This design was run with modified .lib files in place of the original ASAP7 PDK's. Gate delays, capacitances and power were changed (see the excerpt below), so these are not the results of the original ASAP7. The PDK's .lef, .gds and wire RC files are unchanged.

<file path="config.mk">
export PLATFORM = asap7
export DESIGN_NAME = pulse_seq
export DESIGN_NICKNAME = d
export VERILOG_FILES = /design/src/rtl/pulse_seq_pkg.sv /design/src/rtl/pulse_train_gen.sv /design/src/rtl/pulse_seq.sv
export SDC_FILE = /design/constraint.sdc
export NUM_CORES = 2
export LEC_CHECK = 0
export ABC_CLOCK_PERIOD_IN_PS = 965
export BC_NLDM_LIB_FILES = /design/modified/asap7sc7p5t_AO_RVT_FF_nldm_211120.lib /design/modified/asap7sc7p5t_INVBUF_RVT_FF_nldm_220122.lib /design/modified/asap7sc7p5t_OA_RVT_FF_nldm_211120.lib /design/modified/asap7sc7p5t_SIMPLE_RVT_FF_nldm_211120.lib /design/modified/asap7sc7p5t_SEQ_RVT_FF_nldm_220123.lib
export BUFFER_PORTS_ARGS = -buffer_cell BUFx2_ASAP7_75t_R
export CORE_UTILIZATION = 60
export CORNER = BC
export CTS_CLUSTER_SIZE = 12
export DETAILED_ROUTE_END_ITERATION = 6
export HOLD_SLACK_MARGIN = 5.0
export PLACE_DENSITY = 0.83
export SLEW_MARGIN = 20
export SYNTH_ARGS = -nofsm -noshare
export SYNTH_HDL_FRONTEND = slang
export SYNTH_HIERARCHICAL = 1
export SYNTH_MINIMUM_KEEP_SIZE = 0
export SYNTH_SLANG_ARGS = --single-unit
export TNS_END_PERCENT = 1
</file>
<file path="constraint.sdc">
# times in ps, capacitances in fF
create_clock -name clk_pll -period 965 [get_ports clk_pll]
set_input_delay 144.75 -clock clk_pll [delete_from_list [all_inputs] [get_ports clk_pll]]
set_output_delay 144.75 -clock clk_pll [all_outputs]
set_load 5 [all_outputs]
</file>
<file path="src/rtl/pulse_seq_pkg.sv">
// ============================================================================
// pulse_seq_pkg : shared types, defaults and window compare for pulse_seq
// Rev 1.0
// ============================================================================
`default_nettype none

package pulse_seq_pkg;

    localparam int DEF_CNT_W = 32;
    localparam int DEF_ATT_W = 7;
    // Wide enough for any CNT_W up to 63 plus its carry bit.
    localparam int WIN_W     = 65;

    typedef enum logic [0:0] {
        IDLE = 1'b0,
        RUN  = 1'b1
    } state_e;

    function automatic logic win_hit(input logic [WIN_W-1:0] lo,
                                     input logic [WIN_W-1:0] hi,
                                     input logic [WIN_W-1:0] x);
        return (x >= lo) && (x < hi);
    endfunction

endpackage

`default_nettype wire

</file>
<file path="src/rtl/pulse_train_gen.sv">
// ============================================================================
// pulse_train_gen : running-edge refocusing train following the seed slot
// Rev 1.0
// ============================================================================
`default_nettype none

module pulse_train_gen #(
    parameter int CNT_W = 32,
    parameter int TRN_W = 8
) (
    input  logic             clk_i,
    input  logic             rst_ni,
    input  logic             run_i,
    input  logic [CNT_W-1:0] cnt_i,
    input  logic             en_i,
    input  logic [CNT_W-1:0] start_i,
    input  logic [CNT_W-1:0] width_i,
    input  logic [CNT_W-1:0] space_i,
    input  logic [TRN_W-1:0] reps_i,
    output logic             hit_o
);

    localparam int PW = CNT_W + 2;

    logic [PW-1:0]    rise_q;
    logic [PW-1:0]    fall_q;
    logic [TRN_W-1:0] nrise_q;
    logic [TRN_W-1:0] nfall_q;

    logic             armed_d;
    logic             live_d;
    logic             rise_d;
    logic             fall_d;
    logic [TRN_W:0]   up_d;
    logic [TRN_W:0]   dn_d;

    assign armed_d = en_i && (reps_i != '0) && (space_i != '0) && (width_i != '0);
    assign live_d  = armed_d && (cnt_i != '0);

    // Overlapping repetitions are tracked as rises-seen minus falls-seen, so a
    // merged train stays high while any repetition still covers the tick.
    assign rise_d = live_d && (rise_q == {2'b00, cnt_i}) && (nrise_q < reps_i);
    assign fall_d = live_d && (fall_q == {2'b00, cnt_i}) && (nfall_q < nrise_q);

    assign up_d  = {1'b0, nrise_q} + {{TRN_W{1'b0}}, rise_d};
    assign dn_d  = {1'b0, nfall_q} + {{TRN_W{1'b0}}, fall_d};
    assign hit_o = live_d && (up_d > dn_d);

    always_ff @(posedge clk_i or negedge rst_ni) begin
        if (!rst_ni) begin
            rise_q  <= '0;
            fall_q  <= '0;
            nrise_q <= '0;
            nfall_q <= '0;
        end else if (run_i) begin
            if (cnt_i == '0) begin
                rise_q  <= {2'b00, start_i} + {2'b00, space_i};
                fall_q  <= {2'b00, start_i} + {2'b00, space_i} + {2'b00, width_i};
                nrise_q <= '0;
                nfall_q <= '0;
            end else begin
                if (rise_d) begin
                    rise_q  <= rise_q + {2'b00, space_i};
                    nrise_q <= nrise_q + TRN_W'(1);
                end
                if (fall_d) begin
                    fall_q  <= fall_q + {2'b00, space_i};
                    nfall_q <= nfall_q + TRN_W'(1);
                end
            end
        end
    end

endmodule

`default_nettype wire

</file>
<file path="src/rtl/pulse_seq.sv">
// ============================================================================
// pulse_seq : NSLOT-slot pulse sequencer with train, sync, attenuator, blanking
// Rev 1.0
// ============================================================================
`default_nettype none

module pulse_seq
    import pulse_seq_pkg::*;
#(
    parameter int CNT_W = DEF_CNT_W,
    parameter int NSLOT = 4,
    parameter int ATT_W = DEF_ATT_W,
    parameter int TRN_W = 8
) (
    input  logic                   clk_pll,
    input  logic                   resetn,
    input  logic                   enable,
    input  logic [CNT_W-1:0]       period,
    input  logic [CNT_W-1:0]       sync_width,
    input  logic [NSLOT*CNT_W-1:0] slot_start,
    input  logic [NSLOT*CNT_W-1:0] slot_width,
    input  logic [NSLOT-1:0]       slot_en,
    input  logic [TRN_W-1:0]       train_n,
    input  logic [CNT_W-1:0]       train_space,
    input  logic [ATT_W-1:0]       att_pump,
    input  logic [ATT_W-1:0]       att_probe,
    input  logic [CNT_W-1:0]       att_lo,
    input  logic [CNT_W-1:0]       att_hi,
    input  logic                   block_en,
    input  logic [CNT_W-1:0]       blank_lo,
    input  logic [CNT_W-1:0]       blank_hi,
    output logic                   sync_on,
    output logic                   pulse_on,
    output logic [NSLOT-1:0]       pulse_ch,
    output logic [ATT_W-1:0]       att1,
    output logic                   inhib,
    output logic                   cycle_start,
    output logic                   busy
);

    function automatic logic [WIN_W-1:0] ext(input logic [CNT_W:0] v);
        return {{(WIN_W-CNT_W-1){1'b0}}, v};
    endfunction

    state_e                 state_q;
    logic [CNT_W-1:0]       cnt_q;

    logic [CNT_W-1:0]       per_q;
    logic [CNT_W-1:0]       syncw_q;
    logic [NSLOT*CNT_W-1:0] sst_q;
    logic [NSLOT*CNT_W-1:0] swd_q;
    logic [NSLOT-1:0]       sen_q;
    logic [TRN_W-1:0]       tn_q;
    logic [CNT_W-1:0]       tsp_q;
    logic [ATT_W-1:0]       apu_q;
    logic [ATT_W-1:0]       apr_q;
    logic [CNT_W-1:0]       alo_q;
    logic [CNT_W-1:0]       ahi_q;
    logic                   ben_q;
    logic [CNT_W-1:0]       blo_q;
    logic [CNT_W-1:0]       bhi_q;

    logic                   sync_on_q;
    logic                   pulse_on_q;
    logic [NSLOT-1:0]       pulse_ch_q;
    logic [ATT_W-1:0]       att1_q;
    logic                   inhib_q;
    logic                   cycle_start_q;
    logic                   busy_q;

    logic                   wrap_d;
    logic                   latch_d;
    logic [WIN_W-1:0]       cnt_x_d;
    logic [NSLOT-1:0]       slot_hit_d;
    logic                   train_hit_d;
    logic [NSLOT-1:0]       pulse_ch_d;
    logic                   sync_d;
    logic                   probe_d;
    logic                   blank_d;

    assign wrap_d  = (cnt_q == per_q);
    assign latch_d = (state_q == IDLE) ? enable : wrap_d;
    assign cnt_x_d = ext({1'b0, cnt_q});

    for (genvar k = 0; k < NSLOT; k++) begin : g_slot
        logic [CNT_W:0] end_d;
        assign end_d = {1'b0, sst_q[k*CNT_W +: CNT_W]} + {1'b0, swd_q[k*CNT_W +: CNT_W]};
        assign slot_hit_d[k] = sen_q[k] &&
                               win_hit(ext({1'b0, sst_q[k*CNT_W +: CNT_W]}), ext(end_d), cnt_x_d);
    end

    pulse_train_gen #(
        .CNT_W (CNT_W),
        .TRN_W (TRN_W)
    ) u_train (
        .clk_i   (clk_pll),
        .rst_ni  (resetn),
        .run_i   (state_q == RUN),
        .cnt_i   (cnt_q),
        .en_i    (sen_q[NSLOT-1]),
        .start_i (sst_q[(NSLOT-1)*CNT_W +: CNT_W]),
        .width_i (swd_q[(NSLOT-1)*CNT_W +: CNT_W]),
        .space_i (tsp_q),
        .reps_i  (tn_q),
        .hit_o   (train_hit_d)
    );

    always_comb begin
        pulse_ch_d            = slot_hit_d;
        pulse_ch_d[NSLOT-1]   = slot_hit_d[NSLOT-1] | train_hit_d;
    end

    assign sync_d  = win_hit('0, ext({1'b0, syncw_q}), cnt_x_d);
    assign probe_d = win_hit(ext({1'b0, alo_q}), ext({1'b0, ahi_q}), cnt_x_d);
    assign blank_d = win_hit(ext({1'b0, blo_q}), ext({1'b0, bhi_q}), cnt_x_d);

    // Shadows only move at the cycle boundary so a host write never splits a cycle.
    always_ff @(posedge clk_pll or negedge resetn) begin
        if (!resetn) begin
            per_q   <= '0;
            syncw_q <= '0;
            sst_q   <= '0;
            swd_q   <= '0;
            sen_q   <= '0;
            tn_q    <= '0;
            tsp_q   <= '0;
            apu_q   <= '0;
            apr_q   <= '0;
            alo_q   <= '0;
            ahi_q   <= '0;
            ben_q   <= 1'b0;
            blo_q   <= '0;
            bhi_q   <= '0;
        end else if (latch_d) begin
            per_q   <= (period == '0) ? CNT_W'(1) : period;
            syncw_q <= sync_width;
            sst_q   <= slot_start;
            swd_q   <= slot_width;
            sen_q   <= slot_en;
            tn_q    <= train_n;
            tsp_q   <= train_space;
            apu_q   <= att_pump;
            apr_q   <= att_probe;
            alo_q   <= att_lo;
            ahi_q   <= att_hi;
            ben_q   <= block_en;
            blo_q   <= blank_lo;
            bhi_q   <= blank_hi;
        end
    end

    always_ff @(posedge clk_pll or negedge resetn) begin
        if (!resetn) begin
            state_q       <= IDLE;
            cnt_q         <= '0;
            sync_on_q     <= 1'b0;
            pulse_on_q    <= 1'b0;
            pulse_ch_q    <= '0;
            att1_q        <= '0;
            inhib_q       <= 1'b0;
            cycle_start_q <= 1'b0;
            busy_q        <= 1'b0;
        end else begin
            if (state_q == RUN) begin
                sync_on_q     <= sync_d;
                pulse_ch_q    <= pulse_ch_d;
                pulse_on_q    <= |pulse_ch_d;
                att1_q        <= probe_d ? apr_q : apu_q;
                inhib_q       <= ben_q && !blank_d;
                cycle_start_q <= (cnt_q == '0);
                busy_q        <= 1'b1;
            end else begin
                sync_on_q     <= 1'b0;
                pulse_ch_q    <= '0;
                pulse_on_q    <= 1'b0;
                att1_q        <= att_pump;
                inhib_q       <= 1'b0;
                cycle_start_q <= 1'b0;
                busy_q        <= 1'b0;
            end

            case (state_q)
                IDLE: begin
                    if (enable) begin
                        state_q <= RUN;
                        cnt_q   <= '0;
                    end
                end
                RUN: begin
                    if (wrap_d) begin
                        cnt_q <= '0;
                        if (!enable) begin
                            state_q <= IDLE;
                        end
                    end else begin
                        cnt_q <= cnt_q + CNT_W'(1);
                    end
                end
                default: state_q <= IDLE;
            endcase
        end
    end

    assign sync_on     = sync_on_q;
    assign pulse_on    = pulse_on_q;
    assign pulse_ch    = pulse_ch_q;
    assign att1        = att1_q;
    assign inhib       = inhib_q;
    assign cycle_start = cycle_start_q;
    assign busy        = busy_q;

endmodule

`default_nettype wire

</file>
<file path="asap7_excerpts/config.mk">
# Some lines of asap7/config.mk
# A value set with ?= is a default, which the design's own settings replace.
export DONT_USE_CELLS          = *x1p*_ASAP7* *xp*_ASAP7*
export DONT_USE_CELLS          += SDF* ICG*
export PLACE_DENSITY ?= 0.60
export MIN_ROUTING_LAYER       ?= M2
export MIN_CLK_ROUTING_LAYER   ?= M4
export MAX_ROUTING_LAYER       ?= M7
</file>
<file path="asap7_excerpts/tech.lef">
# Some lines of asap7/lef/asap7_tech_1x_201209.lef
LAYER M1
  TYPE ROUTING ;
  DIRECTION VERTICAL ;
  PITCH 0.036 ;
  WIDTH 0.018 ;
END M1
LAYER M2
  TYPE ROUTING ;
  DIRECTION HORIZONTAL ;
  WIDTH 0.018 ;
  PITCH 0.045 0.036 ;
END M2
LAYER M3
  TYPE ROUTING ;
  DIRECTION VERTICAL ;
  PITCH 0.036 ;
  WIDTH 0.018 ;
END M3
LAYER M4
  TYPE ROUTING ;
  DIRECTION HORIZONTAL ;
  PITCH 0.048 ;
  WIDTH 0.024 ;
END M4
LAYER M5
  TYPE ROUTING ;
  DIRECTION VERTICAL ;
  PITCH 0.048 ;
  WIDTH 0.024 ;
END M5
LAYER M6
  TYPE ROUTING ;
  DIRECTION HORIZONTAL ;
  PITCH 0.064 ;
  WIDTH 0.032 ;
END M6
LAYER M7
  TYPE ROUTING ;
  DIRECTION VERTICAL ;
  PITCH 0.064 ;
  WIDTH 0.032 ;
  TYPE ROUTING ;
  DIRECTION VERTICAL ;
END M7
# Some lines of asap7/lef/asap7sc7p5t_28_R_1x_220121a.lef
SITE asap7sc7p5t
  CLASS CORE ;
  SIZE 0.054 BY 0.270 ;
END asap7sc7p5t
</file>
<file path="asap7_excerpts/setRC.tcl">
# Some lines of asap7/setRC.tcl
# Resistance in kohm and capacitance in fF, per um of wire. Final timing uses extracted values instead.
set_layer_rc -layer M2 -resistance 4.62311E-02 -capacitance 1.84542E-01
set_layer_rc -layer M3 -resistance 3.63251E-02 -capacitance 1.53955E-01
set_layer_rc -layer M4 -resistance 2.03083E-02 -capacitance 1.89434E-01
set_layer_rc -layer M5 -resistance 1.93005E-02 -capacitance 1.71593E-01
set_layer_rc -layer M6 -resistance 1.18619E-02 -capacitance 1.76146E-01
set_layer_rc -layer M7 -resistance 1.25311E-02 -capacitance 1.47030E-01
set_wire_rc -signal -resistance 3.23151E-02 -capacitance 1.73323E-01
set_wire_rc -clock -resistance 5.13971E-02 -capacitance 1.44549E-01
</file>
<file path="asap7_excerpts/modified/cells.lib">
/* modified .lib (not the original values) */
/* An excerpt, not the whole library; the values are the modified ones that the flow read. It holds,
   for a selection of cell families, the type with the most total area after synthesis. Some cells
   of the worst setup path after synthesis are included. Delay tables are given for some arcs of
   that path, cut to the rows and columns near its slews and loads. Further tables are examples,
   with their first few index points only. All files have the units and conditions of the first.
   Other cells, attributes and tables are omitted. */
/* /design/modified/asap7sc7p5t_AO_RVT_FF_nldm_211120.lib (modified) */
library (asap7sc7p5t_AO_RVT_FF_nldm_211120) {
  delay_model : table_lookup;
  capacitive_load_unit (1,ff);
  leakage_power_unit : "1pW";
  time_unit : "1ps";
  voltage_unit : "1V";
  nom_voltage : 0.77;
  lu_table_template (delay_template_7x7_x1) {
    variable_1 : input_net_transition;
    variable_2 : total_output_net_capacitance;
  }
  power_lut_template (power_template_7x7_x1) {
    variable_1 : input_transition_time;
    variable_2 : total_output_net_capacitance;
  }
  cell (AO21x1_ASAP7_75t_R) {
    area : 0.08748;
    leakage_power () {
      value : 161.57;
    }
    pin (Y) {
      direction : output;
      function : "(A1 * A2) + (B)";
      timing () {
        related_pin : "A1";
        timing_sense : positive_unate;
        timing_type : combinational;
        cell_rise (delay_template_7x7_x1) {
          index_1 ("5, 10, 20");
          index_2 ("0.72, 1.44, 2.88");
          values ( \
            "22.5191, 26.6733, 34.1143", \
            "24.1225, 28.2836, 35.7146", \
            "26.7773, 31.0145, 38.5246" \
          );
        }
      }
      internal_power () {
        related_pin : "B";
        when : "(!A1 * !A2)";
        rise_power (power_template_7x7_x1) {
          index_1 ("5, 10, 20");
          index_2 ("0.72, 1.44, 2.88");
          values ( \
            "0.0896854, 0.0939046, 0.0975636", \
            "0.085379, 0.0888509, 0.0926381", \
            "0.0828576, 0.0860047, 0.0900043" \
          );
        }
      }
    }
    pin (A1) {
      direction : input;
      capacitance : 0.502206;
    }
    pin (A2) {
      direction : input;
      capacitance : 0.51368;
    }
    pin (B) {
      direction : input;
      capacitance : 0.513915;
    }
  }
}
/* /design/modified/asap7sc7p5t_INVBUF_RVT_FF_nldm_220122.lib (modified) */
library (asap7sc7p5t_INVBUF_RVT_FF_nldm_211120) {
  lu_table_template (delay_template_7x7_x1) {
    variable_1 : input_net_transition;
    variable_2 : total_output_net_capacitance;
  }
  cell (BUFx2_ASAP7_75t_R) {
    area : 0.0729;
    leakage_power () {
      value : 158.301;
    }
    pin (Y) {
      direction : output;
      function : "A";
      timing () {
        related_pin : "A";
        timing_sense : positive_unate;
        timing_type : combinational;
        cell_rise (delay_template_7x7_x1) {
          index_1 ("5, 10, 20");
          index_2 ("1.44, 2.88");
          values ( \
            "13.8596, 16.3575", \
            "15.525, 18.0165", \
            "18.4763, 20.9522" \
          );
        }
      }
    }
    pin (A) {
      direction : input;
      capacitance : 0.628976;
    }
  }
  cell (INVx1_ASAP7_75t_R) {
    area : 0.04374;
    leakage_power () {
      value : 45.0104;
    }
    pin (Y) {
      direction : output;
      function : "!A";
      timing () {
        related_pin : "A";
        timing_sense : negative_unate;
        timing_type : combinational;
        cell_rise (delay_template_7x7_x1) {
          index_1 ("5, 10, 20");
          index_2 ("0.72, 1.44");
          values ( \
            "5.45694, 7.53187", \
            "7.00985, 9.29875", \
            "9.20752, 12.2479" \
          );
        }
      }
    }
    pin (A) {
      direction : input;
      capacitance : 0.752088;
    }
  }
}
/* /design/modified/asap7sc7p5t_OA_RVT_FF_nldm_211120.lib (modified) */
library (asap7sc7p5t_OA_RVT_FF_nldm_211120) {
  lu_table_template (delay_template_7x7_x1) {
    variable_1 : input_net_transition;
    variable_2 : total_output_net_capacitance;
  }
  cell (OA211x2_ASAP7_75t_R) {
    area : 0.11664;
    leakage_power () {
      value : 184.582;
    }
    pin (Y) {
      direction : output;
      function : "(A1 * B * C) + (A2 * B * C)";
      timing () {
        related_pin : "A1";
        timing_sense : positive_unate;
        timing_type : combinational;
        cell_rise (delay_template_7x7_x1) {
          index_1 ("5, 10");
          index_2 ("1.44, 2.88, 5.76");
          values ( \
            "36.2013, 41.5953, 50.5042", \
            "38.8562, 44.0712, 53.0229" \
          );
        }
      }
    }
    pin (A1) {
      direction : input;
      capacitance : 0.524931;
    }
    pin (A2) {
      direction : input;
      capacitance : 0.553306;
    }
    pin (B) {
      direction : input;
      capacitance : 0.423906;
    }
    pin (C) {
      direction : input;
      capacitance : 0.433843;
    }
  }
}
/* /design/modified/asap7sc7p5t_SIMPLE_RVT_FF_nldm_211120.lib (modified) */
library (asap7sc7p5t_SIMPLE_RVT_FF_nldm_250407) {
  lu_table_template (delay_template_7x7) {
    variable_1 : input_net_transition;
    variable_2 : total_output_net_capacitance;
  }
  power_lut_template (power_template_7x7) {
    variable_1 : input_transition_time;
    variable_2 : total_output_net_capacitance;
  }
  cell (AND2x2_ASAP7_75t_R) {
    area : 0.08748;
    cell_leakage_power : 126.118;
    leakage_power () {
      value : 126.118;
    }
    pin (Y) {
      direction : output;
      function : "(A * B)";
    }
    pin (A) {
      direction : input;
      capacitance : 0.599459;
    }
    pin (B) {
      direction : input;
      capacitance : 0.611632;
    }
  }
  cell (AND3x2_ASAP7_75t_R) {
    area : 0.10206;
    pin (Y) {
      direction : output;
      function : "(A * B * C)";
      timing () {
        related_pin : "B";
        timing_sense : positive_unate;
        timing_type : combinational;
        cell_fall (delay_template_7x7) {
          index_1 ("10, 20, 40");
          index_2 ("1.44, 2.88");
          values ( \
            "16.3849, 18.8201", \
            "19.9413, 22.3956", \
            "25.0185, 27.5986" \
          );
        }
      }
    }
    pin (A) {
      direction : input;
      capacitance : 0.693374;
    }
    pin (B) {
      direction : input;
      capacitance : 0.649075;
    }
    pin (C) {
      direction : input;
      capacitance : 0.684249;
    }
  }
  cell (MAJx2_ASAP7_75t_R) {
    area : 0.13122;
    cell_leakage_power : 149.593;
    leakage_power () {
      value : 149.593;
    }
    pin (Y) {
      direction : output;
      function : "(A * B) + (A * C) + (B * C)";
      timing () {
        related_pin : "A";
        timing_sense : positive_unate;
        timing_type : combinational;
        cell_rise (delay_template_7x7) {
          index_1 ("5, 10");
          index_2 ("1.44, 2.88");
          values ( \
            "27.798, 32.0988", \
            "30.214, 34.5081" \
          );
        }
      }
    }
    pin (A) {
      direction : input;
      capacitance : 0.752501;
    }
    pin (B) {
      direction : input;
      capacitance : 1.4258;
    }
    pin (C) {
      direction : input;
      capacitance : 1.22785;
    }
  }
  cell (NAND2x1_ASAP7_75t_R) {
    area : 0.08748;
    cell_leakage_power : 69.3717;
    leakage_power () {
      value : 69.3717;
    }
    pin (Y) {
      direction : output;
      function : "(!A) + (!B)";
      timing () {
        related_pin : "A";
        timing_sense : negative_unate;
        timing_type : combinational;
        cell_rise (delay_template_7x7) {
          index_1 ("5, 10");
          index_2 ("0.72, 1.44");
          values ( \
            "11.3222, 14.2455", \
            "13.7152, 16.656" \
          );
        }
      }
    }
    pin (A) {
      direction : input;
      capacitance : 1.14372;
    }
    pin (B) {
      direction : input;
      capacitance : 1.14538;
    }
  }
  cell (NOR2x1_ASAP7_75t_R) {
    area : 0.08748;
    cell_leakage_power : 82.5712;
    leakage_power () {
      value : 82.5712;
    }
    pin (Y) {
      direction : output;
      function : "(!A * !B)";
      timing () {
        related_pin : "A";
        timing_sense : negative_unate;
        timing_type : combinational;
        cell_rise (delay_template_7x7) {
          index_1 ("5, 10");
          index_2 ("0.72, 1.44, 2.88");
          values ( \
            "11.3263, 14.4797, 20.6474", \
            "13.3608, 16.6148, 22.8134" \
          );
        }
      }
    }
    pin (A) {
      direction : input;
      capacitance : 0.871552;
    }
    pin (B) {
      direction : input;
      capacitance : 0.883352;
    }
  }
  cell (OR2x2_ASAP7_75t_R) {
    area : 0.08748;
    cell_leakage_power : 209.326;
    leakage_power () {
      value : 209.326;
    }
    pin (Y) {
      direction : output;
      function : "(A) + (B)";
    }
    pin (A) {
      direction : input;
      capacitance : 0.533931;
    }
    pin (B) {
      direction : input;
      capacitance : 0.531999;
    }
  }
  cell (OR2x6_ASAP7_75t_R) {
    area : 0.17496;
    pin (Y) {
      direction : output;
      function : "(A) + (B)";
      timing () {
        related_pin : "B";
        timing_sense : positive_unate;
        timing_type : combinational;
        cell_fall (delay_template_7x7) {
          index_1 ("20, 40");
          index_2 ("2.88, 5.76");
          values ( \
            "41.6267, 45.4526", \
            "48.9062, 52.842" \
          );
        }
      }
    }
    pin (A) {
      direction : input;
      capacitance : 1.03505;
    }
    pin (B) {
      direction : input;
      capacitance : 1.03064;
    }
  }
  cell (OR3x2_ASAP7_75t_R) {
    area : 0.10206;
    pin (Y) {
      direction : output;
      function : "(A) + (B) + (C)";
      timing () {
        related_pin : "C";
        timing_sense : positive_unate;
        timing_type : combinational;
        cell_fall (delay_template_7x7) {
          index_1 ("10, 20, 40, 80, 160");
          index_2 ("1.44, 2.88, 5.76, 11.52");
          values ( \
            "48.115, 53.6602, 62.6177, 77.6902", \
            "51.3437, 56.8814, 65.8523, 80.9066", \
            "56.9584, 62.6137, 71.7123, 86.8545", \
            "65.7292, 71.5458, 80.8802, 96.342", \
            "80.1781, 86.3252, 96.2158, 111.9" \
          );
        }
      }
    }
    pin (A) {
      direction : input;
      capacitance : 0.608751;
    }
    pin (B) {
      direction : input;
      capacitance : 0.570215;
    }
    pin (C) {
      direction : input;
      capacitance : 0.598369;
    }
  }
  cell (OR4x1_ASAP7_75t_R) {
    area : 0.10206;
    pin (Y) {
      direction : output;
      function : "(A) + (B) + (C) + (D)";
      timing () {
        related_pin : "B";
        timing_sense : positive_unate;
        timing_type : combinational;
        cell_fall (delay_template_7x7) {
          index_1 ("40, 80, 160");
          index_2 ("1.44, 2.88, 5.76");
          values ( \
            "63.9464, 73.0178, 88.2848", \
            "75.6118, 84.9099, 100.487", \
            "95.4093, 105.046, 120.846" \
          );
        }
      }
    }
    pin (A) {
      direction : input;
      capacitance : 0.610945;
    }
    pin (B) {
      direction : input;
      capacitance : 0.57069;
    }
    pin (C) {
      direction : input;
      capacitance : 0.569471;
    }
    pin (D) {
      direction : input;
      capacitance : 0.586312;
    }
  }
  cell (OR5x1_ASAP7_75t_R) {
    area : 0.11664;
    pin (Y) {
      direction : output;
      function : "(A) + (B) + (C) + (D) + (E)";
      timing () {
        related_pin : "E";
        timing_sense : positive_unate;
        timing_type : combinational;
        cell_fall (delay_template_7x7) {
          index_1 ("40, 80");
          index_2 ("0.72, 1.44, 2.88, 5.76");
          values ( \
            "68.7344, 74.7849, 84.5901, 100.766", \
            "74.454, 80.6934, 90.7928, 107.199" \
          );
        }
      }
    }
    pin (A) {
      direction : input;
      capacitance : 0.527626;
    }
    pin (B) {
      direction : input;
      capacitance : 0.485905;
    }
    pin (C) {
      direction : input;
      capacitance : 0.484041;
    }
    pin (D) {
      direction : input;
      capacitance : 0.484418;
    }
    pin (E) {
      direction : input;
      capacitance : 0.522334;
    }
  }
  cell (TIEHIx1_ASAP7_75t_R) {
    area : 0.04374;
    cell_leakage_power : 0.908088;
    leakage_power () {
      value : 0.908088;
    }
    pin (H) {
      direction : output;
      function : "1";
    }
  }
  cell (XNOR2x2_ASAP7_75t_R) {
    area : 0.16038;
    cell_leakage_power : 297.924;
    leakage_power () {
      value : 297.924;
    }
    pin (Y) {
      direction : output;
      function : "(A * B) + (!A * !B)";
      timing () {
        related_pin : "A";
        timing_sense : non_unate;
        timing_type : combinational;
        cell_rise (delay_template_7x7) {
          index_1 ("5, 10, 20");
          index_2 ("1.44, 2.88, 5.76");
          values ( \
            "33.1765, 36.8043, 43.3176", \
            "35.0251, 38.6616, 45.1683", \
            "38.2606, 41.8925, 48.416" \
          );
        }
      }
      internal_power () {
        related_pin : "B";
        rise_power (power_template_7x7) {
          index_1 ("5, 10, 20");
          index_2 ("1.44, 2.88, 5.76");
          values ( \
            "0.948132, 0.963095, 0.975794", \
            "0.939075, 0.953142, 0.966618", \
            "0.933584, 0.947933, 0.961534" \
          );
        }
      }
    }
    pin (A) {
      direction : input;
      capacitance : 0.822502;
    }
    pin (B) {
      direction : input;
      capacitance : 0.770898;
    }
  }
}
/* /design/modified/asap7sc7p5t_SEQ_RVT_FF_nldm_220123.lib (modified) */
library (asap7sc7p5t_SEQ_RVT_FF_nldm_220123) {
  lu_table_template (delay_template_7x7) {
    variable_1 : input_net_transition;
    variable_2 : total_output_net_capacitance;
  }
  power_lut_template (passive_power_template_7x1) {
    variable_1 : input_transition_time;
  }
  cell (DFFASRHQNx1_ASAP7_75t_R) {
    area : 0.37908;
    leakage_power () {
      value : 242.152;
    }
    pin (QN) {
      direction : output;
      function : "IQN";
      timing () {
        related_pin : "CLK";
        timing_sense : non_unate;
        timing_type : rising_edge;
        cell_fall (delay_template_7x7) {
          index_1 ("5, 10");
          index_2 ("1.44, 2.88, 5.76");
          values ( \
            "45.2936, 52.3674, 63.1567", \
            "47.0152, 54.0898, 64.8759" \
          );
        }
      }
    }
    pin (CLK) {
      direction : input;
      capacitance : 0.427679;
      internal_power () {
        when : "(!D * !RESETN * !SETN * !QN)";
        rise_power (passive_power_template_7x1) {
          index_1 ("5, 10");
          values ( \
            "0.22746, 0.224169" \
          );
        }
      }
    }
    pin (D) {
      direction : input;
      capacitance : 0.529915;
    }
    pin (RESETN) {
      direction : input;
      capacitance : 0.682473;
    }
    pin (SETN) {
      direction : input;
      capacitance : 0.989791;
    }
    ff (IQN,IQNN) {
      clear : "!SETN";
      clocked_on : "CLK";
      next_state : "!D";
      preset : "!RESETN";
    }
  }
}
</file>
(results with the modified .lib)
# Use of the excerpt's cells after synthesis
[synth_cell_usage] cell="DFFASRHQNx1" count=640 total_area_um2=242.611
[synth_cell_usage] cell="AO21x1" count=840 total_area_um2=73.483
[synth_cell_usage] cell="XNOR2x2" count=401 total_area_um2=64.312
[synth_cell_usage] cell="AND2x2" count=544 total_area_um2=47.589
[synth_cell_usage] cell="MAJx2" count=332 total_area_um2=43.565
[synth_cell_usage] cell="NOR2x1" count=374 total_area_um2=32.718
[synth_cell_usage] cell="NAND2x1" count=313 total_area_um2=27.381
[synth_cell_usage] cell="BUFx2" count=333 total_area_um2=24.276
[synth_cell_usage] cell="OA211x2" count=204 total_area_um2=23.795
[synth_cell_usage] cell="INVx1" count=496 total_area_um2=21.695
[synth_cell_usage] cell="OR2x2" count=190 total_area_um2=16.621
[synth_cell_usage] cell="OR4x1" count=113 total_area_um2=11.533
[synth_cell_usage] cell="OR5x1" count=35 total_area_um2=4.082
[synth_cell_usage] cell="OR3x2" count=3 total_area_um2=0.306
[synth_cell_usage] cell="OR2x6" count=1 total_area_um2=0.175
[synth_cell_usage] cell="AND3x2" count=1 total_area_um2=0.102
[synth_cell_usage] cell="TIEHIx1" count=2 total_area_um2=0.087
[synth_cell_usage] cell="types not in the excerpt (28)" count=1549 total_area_um2=200.431
[synth_cell_usage] cell="total" count=6371 total_area_um2=834.763

# Slew, load and delay along the worst setup path after synthesis
# Ideal clock, no wire load.
[synth_launch] kind="reg-to-reg" launch_clock_arrival_ps=0.0
[synth_arcs] cell="DFFASRHQNx1" arc="CLK->QN" edge_in_out="rise->fall" input_slew_ps=0.0 fanout=7 load_cap_fF=4.82 arc_delay_ps=57.9 t_out_ps=57.9
[synth_arcs] cell="OR4x1" arc="B->Y" edge_in_out="fall->fall" input_slew_ps=40.3 fanout=6 load_cap_fF=3.38 arc_delay_ps=75.8 t_out_ps=133.7
[synth_arcs] cell="OR4x1" arc="D->Y" edge_in_out="fall->fall" input_slew_ps=44.9 fanout=4 load_cap_fF=2.40 arc_delay_ps=69.8 t_out_ps=203.5
[synth_arcs] cell="OR3x1" arc="C->Y" edge_in_out="fall->fall" input_slew_ps=35.9 fanout=5 load_cap_fF=3.28 arc_delay_ps=61.5 t_out_ps=265.0
[synth_arcs] cell="OR4x1" arc="D->Y" edge_in_out="fall->fall" input_slew_ps=40.3 fanout=4 load_cap_fF=2.69 arc_delay_ps=70.8 t_out_ps=335.8
[synth_arcs] cell="OR3x1" arc="C->Y" edge_in_out="fall->fall" input_slew_ps=38.3 fanout=5 load_cap_fF=3.28 arc_delay_ps=62.1 t_out_ps=398.0
[synth_arcs] cell="OR4x1" arc="D->Y" edge_in_out="fall->fall" input_slew_ps=40.7 fanout=5 load_cap_fF=3.21 arc_delay_ps=73.8 t_out_ps=471.8
[synth_arcs] cell="OR5x1" arc="E->Y" edge_in_out="fall->fall" input_slew_ps=42.9 fanout=4 load_cap_fF=2.52 arc_delay_ps=82.6 t_out_ps=554.4
[synth_arcs] cell="OR4x1" arc="D->Y" edge_in_out="fall->fall" input_slew_ps=40.5 fanout=4 load_cap_fF=2.98 arc_delay_ps=72.6 t_out_ps=626.9
[synth_arcs] cell="OR3x2" arc="C->Y" edge_in_out="fall->fall" input_slew_ps=40.9 fanout=3 load_cap_fF=2.81 arc_delay_ps=62.6 t_out_ps=689.5
[synth_arcs] cell="OR2x6" arc="B->Y" edge_in_out="fall->fall" input_slew_ps=27.0 fanout=4 load_cap_fF=2.98 arc_delay_ps=44.3 t_out_ps=733.8
[synth_arcs] cell="OR3x2" arc="C->Y" edge_in_out="fall->fall" input_slew_ps=16.0 fanout=4 load_cap_fF=2.91 arc_delay_ps=55.7 t_out_ps=789.5
[synth_arcs] cell="OR3x2" arc="C->Y" edge_in_out="fall->fall" input_slew_ps=26.8 fanout=4 load_cap_fF=3.58 arc_delay_ps=61.0 t_out_ps=850.5
[synth_arcs] cell="OR3x1" arc="C->Y" edge_in_out="fall->fall" input_slew_ps=30.0 fanout=1 load_cap_fF=0.64 arc_delay_ps=44.3 t_out_ps=894.8
[synth_arcs] cell="AND3x2" arc="B->Y" edge_in_out="fall->fall" input_slew_ps=16.0 fanout=1 load_cap_fF=0.53 arc_delay_ps=17.0 t_out_ps=911.8
[synth_capture] arrival_time_ps=911.8 t_required_ps=959.3 slack_ps=47.6

(results with the modified .lib)
==> metrics.txt <==
status complete, no violations; clock skew around 13 ps; WL/cell 3.25 µm; Diodes inserted 0; CTS Root Cell BUFx8; crit path DAT 1038 ps; LEAKAGE 0.927 µW; number of vias per cell 8.87; CTS resizes 0; Mapped Cells 6371; Starting Density 0.606; period utilisation layout 0.991; Least-Margin Pin Slew 229 ps; commonest non-fill, non-tap cell in the layout AO21x1; crit start category flop; clk sinks 640; total grt overflow 0; total CTS buffers 59; DIE HEIGHT between 30 and 40 µm; hold path cells 1; synth warn 33; Worst-Skew Late Latency 98 ps; total length of routed wires 25100 µm; routed vias 68.3k; crit end category flop; Post-DP HPWL 19200 µm; Total GRT Usage 0.188; clock-pin slew on the worst setup and hold paths 11 ps; share of the core filled with cells 0.664; chip width 39.3 µm; Synth cell types 45; reg2reg path depth 14; ys async rst share 1.00; FP Rows 137; hold endpoint u_train/rise_q[33]; die area 1540 µm²; layout cell share with drive strength beyond 1 0.401; synthesis-to-layout area growth 9.67%; placed inst area 896 µm²; total core area 1380 µm²; worst min path class reg2reg; post-synthesis register bit count 640; vias in the first global route approximately 60k; worst reg2reg path startpoint cnt_q[0]; top cells by area, synth DFFASRHQNx1 (29%), AO21x1 (8.8%), XNOR2x2 (7.7%); Seq/Total Area, Yosys 0.291; highest clock rate 1050 MHz; Pins Over Slew Limit 0; largest net degree at the start of global routing 112; Mapped Area 835 µm²; final setup fails 0; I/O pins between 500 and 600; clk buf depth 3; gpl congestion 0.647; leading cell types in the layout, fill and taps excluded AO21x1 (840), DFFASRHQNx1 (640), TIEHIx1 (640); DRT iter0 DRCs just over 2k; port buffer count 525; final net count 7879; Mean Syn Cell Area 0.131 µm²; first-pass GRT wire length 35400 µm; Routed Antenna Nets 0; CTS tree done; top_reg_cell synth DFFASRHQNx1; Worst Hold Launch u_train/rise_q[33]; slew margin rel. 0.284; Final min period 956 ps; 1st-pass router iterations 6; Peak VDD IR 2.31 mV; cell area power density 4610 nW/µm²; Yosys top cell area share 0.291; critical path type reg2reg; # DRC 0; cell taking the most area after synthesis DFFASRHQNx1; Max Cap Viol 0; setup TNS 0 ps; Hold WS 51.7 ps; CP required roughly 1000 ps; fill count about 7.1k; RSZ-0062 raised after global routing false; Final Hold Viols 0; htree depth 2; Post CTS Setup Buffer Count 0; post-route cell area around 920 µm²; Hold Buf Count CTS 0; FF-to-FF End cnt_q[31]; CP Max Fanout 6; flop-to-flop setup slack 9 ps
[how the worst max path moves through the flow]
stage	startpoint	slack, ps	endpoint	cells past startpoint
3_3_place_gp	cnt_q[3]	40	cnt_q[31]	14
3_5_place_dp	cnt_q[0]	30	cnt_q[31]	14
2_1_floorplan	cnt_q[2]	48	cnt_q[31]	14
4_1_cts	cnt_q[0]	23	cnt_q[31]	14
6_report	cnt_q[0]	9	cnt_q[31]	14
5_1_grt	sst_q[96]	2	u_train/fall_q[32]	19
[flip-flops by register name, summed over array words and instances, names as in the netlist, 32 cells and up]
name            count
tsp_q              32
bhi_q              32
per_q              32
cnt_q              32
blo_q              32
u_train/rise_q     34
syncw_q            32
alo_q              32
sst_q             128
u_train/fall_q     34
ahi_q              32
swd_q             128
[critical path: stages (launching register included)]
cell and delay [ps]:
DFFASRHQNx1 48, OR4x1 74, OR4x1 75, OR3x1 68
OR4x1 75, OR3x1 66, OR4x1 76, OR5x1 85
OR4x1 75, OR3x2 65, OR2x6 46, OR3x2 59
OR3x2 65, OR3x1 46, AND3x2 18
[layout make-up]
type,count,area [µm²],area share
Multi-Input combinational cell,4898,546,0.596
Sequential cell,640,243,0.265
Timing Repair Buffer,623,48.4,0.0529
Tie cell,640,28.0,0.0306
Inverter,496,21.7,0.0237
Clock buffer,59,18.2,0.0199
Tap cell,343,10.0,0.0109
Clock inverter,4,0.539,0.000589
[cells by family after synthesis]
family,Yosys count,synth area share
compound gates,1853,0.246
xor+xnor,685,0.132
buf+inv,831,0.0554
other cells,2,0.000105
fa+ha+maj,343,0.0549
simple gates,2017,0.222
flops,640,0.291
[power breakdown]
part | total [µW] | internal [µW] | switching, µW
clock | 697 | 310 | 388
sequential | 1000 | 710 | 291
combinational | 2530 | 1230 | 1290
total | 4220 | 2250 | 1970
[synth_stat cells, drive strengths merged (24+ instances only)]
cell       number
OR3           134
AOI21          81
AO22           88
OAI21         121
AO211          25
NOR2          374
AND2          544
OR4           113
AO221          86
AO21          840
DFFASRHQN     640
OA21          196
AND4          105
AO32           32
OA211         204
OA22           24
NAND2         313
OR5            35
AOI211         32
AND3          140
INV           496
XOR2          283
NAND3          30
MAJ           332
AOI22          49
XNOR2         402
BUF           335
OR2           191
[per-layer routing]
layer  vias to the layer above  routed length (µm)  GRT usage  part of all wire
M7                           -                  35    0.00231            0.0014
M6                          12                  29   0.000401            0.0012
M5                          31                1560     0.0677             0.062
M4                         993                4230     0.0611              0.17
M3                        6759               12200      0.392              0.49
M2                       37000                6980      0.397              0.28
M1                       23500                   -          -                 -
[metrics by stage]
step | worst slack [ps] | total power [µW] | std cells
3_3_place_gp | 40.3 | 3440 | 7635
3_5_place_dp | 30.2 | 3470 | 7636
5_1_grt | 1.95 | 4330 | 7703
6_report | 8.93 | 4220 | 7703
4_1_cts | 23.1 | 4170 | 7699
2_1_floorplan | 47.6 | 3100 | 7009
(Power assumes the default switching activity.)
